### src/rtl/theta_stage_if.sv
// Slice-stream bundle for theta_stage: capture port, emit port and status.
// The master side is the producer/consumer environment; the slave side is the stage.
interface theta_stage_if #(
  parameter int IDX_W = 6
);
  logic             start;
  logic             in_valid;
  logic [IDX_W-1:0] in_index;
  logic [24:0]      in_data;
  logic             in_ready;
  logic             out_valid;
  logic             out_ready;
  logic [IDX_W-1:0] out_index;
  logic [24:0]      out_data;
  logic             busy;
  logic             done;

  modport master (
    output start, in_valid, in_index, in_data, out_ready,
    input  in_ready, out_valid, out_index, out_data, busy, done
  );

  modport slave (
    input  start, in_valid, in_index, in_data, out_ready,
    output in_ready, out_valid, out_index, out_data, busy, done
  );
endinterface

### src/rtl/theta_stage.sv
// Keccak theta stage: captures 64 slices in any order, keeps per-slice column
// parities, then streams the theta-mixed slices out in index order.
module theta_stage #(
  parameter int N_SLICE = 64,
  parameter int IDX_W   = 6
) (
  input  logic         clk,
  input  logic         rst,
  theta_stage_if.slave bus
);
  typedef enum logic [1:0] {IDLE, CAPTURE, EMIT, DONE} state_t;

  state_t             state_q;
  logic [24:0]        mem_q [N_SLICE];
  logic [4:0]         par_q [N_SLICE];
  logic [N_SLICE-1:0] flag_q;
  logic [IDX_W:0]     fill_q;
  logic [IDX_W-1:0]   cnt_q;
  logic               in_ready_q;
  logic               out_valid_q;
  logic               busy_q;
  logic               done_q;

  logic               accept;
  logic [IDX_W-1:0]   zprev;
  logic [24:0]        theta_d;

  function automatic logic [4:0] col_par(input logic [24:0] s);
    logic [4:0] p;
    p = '0;
    for (int unsigned x = 0; x < 5; x++)
      for (int unsigned y = 0; y < 5; y++)
        p[x] = p[x] ^ s[5*y+x];
    return p;
  endfunction

  assign accept = bus.in_valid && in_ready_q;
  // Index wraps naturally in IDX_W bits, so slice 0 pairs with slice N_SLICE-1.
  assign zprev  = cnt_q - 1'b1;

  always_comb begin
    theta_d = '0;
    for (int unsigned y = 0; y < 5; y++)
      for (int unsigned x = 0; x < 5; x++)
        theta_d[5*y+x] = mem_q[cnt_q][5*y+x]
                       ^ par_q[cnt_q][(x+4)%5]
                       ^ par_q[zprev][(x+1)%5];
  end

  always_ff @(posedge clk or posedge rst) begin
    if (rst) begin
      state_q     <= IDLE;
      flag_q      <= '0;
      fill_q      <= '0;
      cnt_q       <= '0;
      in_ready_q  <= 1'b0;
      out_valid_q <= 1'b0;
      busy_q      <= 1'b0;
      done_q      <= 1'b0;
      for (int unsigned i = 0; i < N_SLICE; i++) begin
        mem_q[i] <= '0;
        par_q[i] <= '0;
      end
    end else begin
      case (state_q)
        IDLE: begin
          if (bus.start) begin
            flag_q     <= '0;
            fill_q     <= '0;
            in_ready_q <= 1'b1;
            busy_q     <= 1'b1;
            state_q    <= CAPTURE;
          end
        end
        CAPTURE: begin
          if (accept) begin
            mem_q[bus.in_index]  <= bus.in_data;
            par_q[bus.in_index]  <= col_par(bus.in_data);
            flag_q[bus.in_index] <= 1'b1;
            // Only a first write to an index advances the fill count.
            if (!flag_q[bus.in_index]) begin
              fill_q <= fill_q + 1'b1;
              if (fill_q == (IDX_W+1)'(N_SLICE-1)) begin
                in_ready_q  <= 1'b0;
                out_valid_q <= 1'b1;
                cnt_q       <= '0;
                state_q     <= EMIT;
              end
            end
          end
        end
        EMIT: begin
          if (bus.out_ready) begin
            if (cnt_q == IDX_W'(N_SLICE-1)) begin
              out_valid_q <= 1'b0;
              done_q      <= 1'b1;
              cnt_q       <= '0;
              state_q     <= DONE;
            end else begin
              cnt_q <= cnt_q + 1'b1;
            end
          end
        end
        DONE: begin
          done_q  <= 1'b0;
          busy_q  <= 1'b0;
          state_q <= IDLE;
        end
        default: state_q <= IDLE;
      endcase
    end
  end

  assign bus.in_ready  = in_ready_q;
  assign bus.out_valid = out_valid_q;
  assign bus.out_index = cnt_q;
  assign bus.out_data  = out_valid_q ? theta_d : '0;
  assign bus.busy      = busy_q;
  assign bus.done      = done_q;
endmodule
### src/flat_wrapper.sv
// flat-port wrapper written by rule: the top's interface ports become plain ports
module theta_stage_flat 
#(
  parameter int N_SLICE = 64,
  parameter int IDX_W   = 6
)
  (clk, rst, bus_start, bus_in_valid, bus_in_index, bus_in_data, bus_out_ready, bus_in_ready, bus_out_valid, bus_out_index, bus_out_data, bus_busy, bus_done);
  theta_stage_if #(.IDX_W(IDX_W)) bus_i ();
  input  logic clk;
  input  logic rst;
  input wire logic [$bits(bus_i.start)-1:0] bus_start;
  input wire logic [$bits(bus_i.in_valid)-1:0] bus_in_valid;
  input wire logic [$bits(bus_i.in_index)-1:0] bus_in_index;
  input wire logic [$bits(bus_i.in_data)-1:0] bus_in_data;
  input wire logic [$bits(bus_i.out_ready)-1:0] bus_out_ready;
  output wire logic [$bits(bus_i.in_ready)-1:0] bus_in_ready;
  output wire logic [$bits(bus_i.out_valid)-1:0] bus_out_valid;
  output wire logic [$bits(bus_i.out_index)-1:0] bus_out_index;
  output wire logic [$bits(bus_i.out_data)-1:0] bus_out_data;
  output wire logic [$bits(bus_i.busy)-1:0] bus_busy;
  output wire logic [$bits(bus_i.done)-1:0] bus_done;
  assign bus_i.start = bus_start;
  assign bus_i.in_valid = bus_in_valid;
  assign bus_i.in_index = bus_in_index;
  assign bus_i.in_data = bus_in_data;
  assign bus_i.out_ready = bus_out_ready;
  assign bus_in_ready = bus_i.in_ready;
  assign bus_out_valid = bus_i.out_valid;
  assign bus_out_index = bus_i.out_index;
  assign bus_out_data = bus_i.out_data;
  assign bus_busy = bus_i.busy;
  assign bus_done = bus_i.done;
  theta_stage #(.N_SLICE(N_SLICE), .IDX_W(IDX_W)) u_core (.clk(clk), .rst(rst), .bus(bus_i));
endmodule
### config.mk
export PLATFORM = asap7
export DESIGN_NAME = theta_stage_flat
export DESIGN_NICKNAME = d
export VERILOG_FILES = /design/src/rtl/theta_stage_if.sv /design/src/rtl/theta_stage.sv /design/src/flat_wrapper.sv
export SDC_FILE = /design/constraint.sdc
export NUM_CORES = 2
export LEC_CHECK = 0
export BUFFER_PORTS_ARGS = -buffer_cell BUFx3_ASAP7_75t_R
export CAP_MARGIN = 40
export CORE_UTILIZATION = 60
export CORNER = TC
export CTS_CLUSTER_SIZE = 25
export DETAILED_ROUTE_END_ITERATION = 10
export PLACE_DENSITY = 0.86
export SLEW_MARGIN = 30
export SYNTH_ARGS = -nofsm -noshare
export SYNTH_HDL_FRONTEND = slang
export SYNTH_SLANG_ARGS = --single-unit
### constraint.sdc
# times in ps, capacitances in fF
create_clock -name clk -period 7900 [get_ports clk]
set_input_delay 790 -clock clk [delete_from_list [all_inputs] [get_ports clk]]
set_output_delay 790 -clock clk [all_outputs]
set_load 1 [all_outputs]
# [Yosys cells after proc, flatten, opt, wreduce, memory -nomap -nowiden]
# Index checks and enable logic that the tools add are counted.
[word_totals] out_inout_bits=35 elab_cells=302 regBits=2003
[op_classes] eq_ne=11 reduce_logical=17 muxes=55 n_lt_le_gt_ge=6 add_sub_neg=3 n_bitwise=74
[ops] operator="$bwmux 1600" n=1
[ops] operator="$bwmux 320" n=1
[ops] operator="$bmux 25 s6" n=1
[ops] operator="$demux 25 s6" n=1
[ops] operator="$mux 64" n=2
[ops] operator="$pmux 64 s2" n=1
[ops] operator="$mux 25" n=4
[ops] operator="$xor 1x1->1" n=70
[ops] operator="$or 64x64->64" n=1
[ops] operator="$bmux 5 s6" n=2
[ops] operator="$demux 5 s6" n=1
[ops] operator="$mux 6" n=5
[ops] operator="$mux 5" n=5
[ops] operator="$ge 7x7->1 const B" n=3
[ops] operator="$mux 7" n=3
[ops] operator="$not 6->7" n=3
[ops] operator="$pmux 7 s2" n=1
[ops] operator="$mux 1" n=13
[ops] operator="$mux 2" n=6
[ops] operator="$pmux 6 s2" n=1
[ops] operator="$reduce_and 6->1" n=2
[ops] operator="$reduce_and 5->1" n=2
[ops] operator="$pmux 1 s2" n=4
[ops] operator="$pmux 2 s4" n=1
[ops] operator="other kinds (20)" n=32

# [Depth between registers and ports, before layout]
[depth] word_depth=7 depth_mapped=14 mapped_depth_nobuf=9

# [Worst setup path after synthesis]
# Ideal clock, no wire load.
[synth_timing] path_kind="register to output" startpoint="register u_core.cnt_q[0], in the netlist u_core.bus.out_index[0]" endpoint="output port bus_out_data[0]" stages_incl_launch_ff=11 arrival_time_ps=412.4 setup_slack_ps=6697.6 path_cell_list="DFFASRHQNx1 > BUFx6f > AND2x4 > AO221x1 > AO221x1 > OA211x2 > OA33x2 > OA211x2 > AOI21x1 > OA21x2 > OA21x2"
[synth_between] elab_chain_cells=7 elab_cells_between_ends=15 classes_between="1 x add/sub; 10 x mux; 4 x bitwise"
[synth_rtl] element="from (decl)" line_no="theta_stage.sv:18" text="logic [IDX_W-1:0] cnt_q;"
[synth_rtl] element="from (signal assigned)" line_no="theta_stage.sv:100" text="cnt_q <= cnt_q + 1'b1;"
[synth_rtl] element="$sub 6x1->6 / $not 6->7 (equally long branches)" line_no="theta_stage.sv:39, theta_stage.sv:45, theta_stage.sv:46"
[synth_rtl] element="$not 6->7 (not written as such), or another cell as far along" line_no="theta_stage.sv:47" text="^ par_q[zprev][(x+1)%5];"
[synth_rtl] element="$bmux 5 s6, or another cell as far along" line_no="theta_stage.sv:47"
[synth_rtl] element="$mux 5 / $mux 25 (equally long branches)"
[synth_rtl] element="$mux 5 / $xor 1x1->1 (equally long branches)"
[synth_rtl] element="$xor 1x1->1 (*)" line_no="theta_stage.sv:47"
[synth_rtl] element="$mux 25 (*)" line_no="theta_stage.sv:117" text="assign bus.out_data = out_valid_q ? theta_d : '0;"
[synth_rtl] element="to (decl)" line_no="flat_wrapper.sv:19" text="output wire logic [$bits(bus_i.out_data)-1:0] bus_out_data;"
# Mark *: on every way between the ends. The rest lies on a longest branch, timed or not. The select of a mux whose other input is x is not followed.

# [Worst setup path after layout]
[layout_timing] startpoint="register u_core.cnt_q[0], in the netlist u_core.bus.out_index[0]" endpoint="output port bus_out_data[11]"
[layout_between] elab_chain_cells=7 elab_cells_between_ends=15 classes_between="1 x add/sub; 10 x mux; 4 x bitwise"
[layout_rtl] element="$sub 6x1->6 / $not 6->7 (equally long branches)" line_no="theta_stage.sv:39, theta_stage.sv:45, theta_stage.sv:46"
[layout_rtl] element="$not 6->7 (not written as such), or another cell as far along" line_no="theta_stage.sv:47"
[layout_rtl] element="$bmux 5 s6, or another cell as far along" line_no="theta_stage.sv:47"
[layout_rtl] element="$mux 5, or another cell as far along"
[layout_rtl] element="$mux 5 / $xor 1x1->1 (equally long branches)"
[layout_rtl] element="$xor 1x1->1 (*)" line_no="theta_stage.sv:47"
[layout_rtl] element="$mux 25 (*)" line_no="theta_stage.sv:117"
# Marks and branches as above.

==> metrics <==
CP max-delay cell DFFASRHQNx1; vias in the first global route between 90000 and 100k; Fin Setup TNS 0 ps; top-area cell type share of the netlist area 49.37%; Overall Power 0.0005547 W; Most common cell on crit path BUFx16f; Top FF cell, synth DFFASRHQNx1; Worst path max stage delay between 80 and 90 ps; clock insertion delay at the later pin of the skew report 112 ps; unrepaired setup endpoints after global routing false; ys async rst share 100.0%; total number of yosys warnings 1; Design Area, Final 1685 µm²; CORE AREA 2555 µm²; final-report hold violation count 0; post-route worst setup slack 6172 ps; CP delay by family, top buffers and inverters; post-cts repair resize count 0; hold_buf cts 0; FF+latch area 759.3 µm²; Setup Viol. Count Final 0; M4 WL 9.383 mm; area of the multi-input gates 695.3 µm²; DP HPWL 24.24 mm; Synth Instances just over 10000; Worst-path clk slew 17 ps; Place WS 6346 ps; cts bufs inserted 108; Max Fanout on Critical Path 85; Fill cells 11350; share of layout cells above drive strength 1 a little under a third; first-pass GRT wire length between 60 and 70 mm; CTS tree done; Worst Path Arrival about 940 ps; # diodes 0; global route overflow 0; max_cap viols 0; IO buf count 70; total track usage a little under a fifth; die area 2770 µm²; Worst Max-Slew Pin Slew 553.5 ps; CTS max path bufs 3; worst-path cell chain BUFx3 -> BUFx6f -> BUFx6f -> BUFx16f -> BUFx16f -> BUFx3 -> BUFx16f -> BUFx16f -> AO221x1 -> OA211x2 -> OR3x1 -> NAND3x1 -> OA31x2 -> XNOR2x2 -> NOR2x1 -> BUFx3; Mean Syn Cell Area 0.1523 µm²; Final ANT Viol Nets 0; post-synthesis sequential area ratio about half; root buffer cell BUFx16f; Yosys cell types 51; Placed Area roughly 1600 µm²; outcome finished, violations left; Starting Density 60.21%; M3 WL about 22 mm; clock sink total between 2000 and 2500; CP Launch Type register; Hold Path Class register to register; Layout area overhead 9.560%; critical path type register to primary output; maximum VDD drop around 370 µV; crit path time final between 1500 and 2000 ps; failing checks slew limit; PD cells between 300 and 400 nW/µm²; Die Width 52.63 µm; router iterations before antenna repair 6; max layer used M7; largest area contributor in the synthesized netlist DFFASRHQNx1; Core Rows 187; H-Tree Depth 3; largest net degree at the start of global routing roughly 140; drt drc 0; GPL Wtd Cong between 0.6 and 0.7; worst path bufs/invs 9; largest cells by area after synthesis DFFASRHQNx1, OA21x2, NAND2x1, AO21x1, BUFx2; DR vias/cell 9.337; Setup crit end kind primary output; crit share post-route 21.87%; DR WL/cell 3.562 µm; nets@finish 11530; via count 113500; WP data required 7110 ps; initial DRC count 4492; Final Max Slew Viols 140; I/O pins 71; chip height 52.63 µm; Post-Syn Area 1538 µm²; Slew HR -72.96%; final WL 43.30 mm; #FFs+latches synth 2003; clk_skew 13.14 ps; Post-CTS Setup Inserts 0; Max Fclk between 500 and 600 MHz; LEAKAGE 1634 nW; wl on M2 around 11 mm
-- per-layer routing --
layer	GRT usage, %	up-vias
M2	40.82	62150
M6	0.09096	2
M4	6.537	1202
M7	0.05157	-
M3	37.93	14290
M1	-	35800
M5	4.297	45
-- worst register-to-register path, stage by stage (launching register included) --
cell and delay (ps):
DFFASRHQNx1 69, INVx1 34, AND2x2 47, NAND2x1 50
OR4x1 61, OR3x1 32, BUFx3 63, BUFx3 112
NAND2x1 53, OA21x2 26
-- Yosys cell counts, types with 68 or more instances --
library cell  instances
INVx1                68
BUFx2              1032
AO21x1              892
OA211x2             185
OA21x2             1979
AO221x1             442
AND2x2              512
DFFASRHQNx1        2003
NAND2x1            2010
AND3x1              221
AOI21x1              91
OR3x1               153
-- worst paths after layout --
check	from	endpoint	slack, ps	cells after the start
max in group asynchronous	rst	u_core.mem_q[1511]$_DFFE_PP0P_	6591	11
setup reg to reg	u_core.state_q[0]$_DFFE_PP0P_	u_core.mem_q[728]$_DFFE_PP0P_	7330	9
hold reg to reg	u_core.bus.busy$_DFFE_PP0P_	u_core.bus.busy$_DFFE_PP0P_	57	1
min in group asynchronous	rst	u_core.mem_q[874]$_DFFE_PP0P_	701	3
hold / removal	u_core.bus.busy$_DFFE_PP0P_	u_core.bus.busy$_DFFE_PP0P_	57	1
setup / recovery	u_core.bus.out_index[0]$_DFFE_PP0P_	bus_out_data[11]	6172	16
-- layout make-up --
cell class | instances | area share (%)
sequential | 2003 | 45.06
timing repair buffer | 368 | 3.707
tap | 563 | 0.9743
tie | 2003 | 5.199
clock buffer | 153 | 3.194
clock inverter | 52 | 0.3894
multi-input combinational | 6942 | 41.26
inverter | 71 | 0.2146
-- per-stage QoR --
stage                     cells  hold WS (ps)  util (%)
after floorplan           12100         55.13         -
after global placement    11840         57.49     62.21
after detailed placement  11870         57.64     62.52
after CTS                 12080         57.35     64.89
after global routing      12160         58.97     65.96
final                     12160         57.20     65.96
-- kinds of logic after synthesis --
kind of cell,count (synthesis),share of synthesized area [%]
AOI/OAI and AO/OA,3870,27.34
and+or+nand+nor,3024,17.37
DFF,2003,49.37
other,1,0.002844
xor gates and xnor gates,48,0.5015
buffers and inverters,1152,5.422
-- power breakdown --
part,internal (W),switching [W]
clock,0.000156,0.000113
sequential,0.000255,0
combinational,0.00000523,0.0000236
-- registers in the layout, summed over array words and instances, names as in the netlist --
register and flops:
u_core.state_q 2, u_core.bus.out_index 6, u_core.fill_q 7, u_core.flag_q 64
u_core.bus.in_ready 1, u_core.bus.done 1, u_core.bus.busy 1, u_core.par_q 320
u_core.mem_q 1600, u_core.bus.out_valid 1
-- cell usage in the layout (no fill, tap or decap), types with 42 or more instances in the layout --
master | Yosys | layout
BUFx3 | 37 | 196
DFFASRHQNx1 | 2003 | 2003
NAND2x1 | 2010 | 2010
TIEHIx1 | 1 | 2003
AO221x1 | 442 | 442
AND3x1 | 221 | 221
BUFx6f | 7 | 64
AO21x1 | 892 | 892
BUFx16f | 0 | 61
OA211x2 | 185 | 185
AOI21x1 | 91 | 91
OA21x2 | 1979 | 1979
INVx1 | 68 | 64
AND2x2 | 512 | 512
BUFx24 | 0 | 131
XNOR2x2 | 42 | 42
AO32x1 | 55 | 55
OR2x2 | 54 | 54
OR3x1 | 153 | 153
No activity file was read; power rests on OpenSTA's default activity.
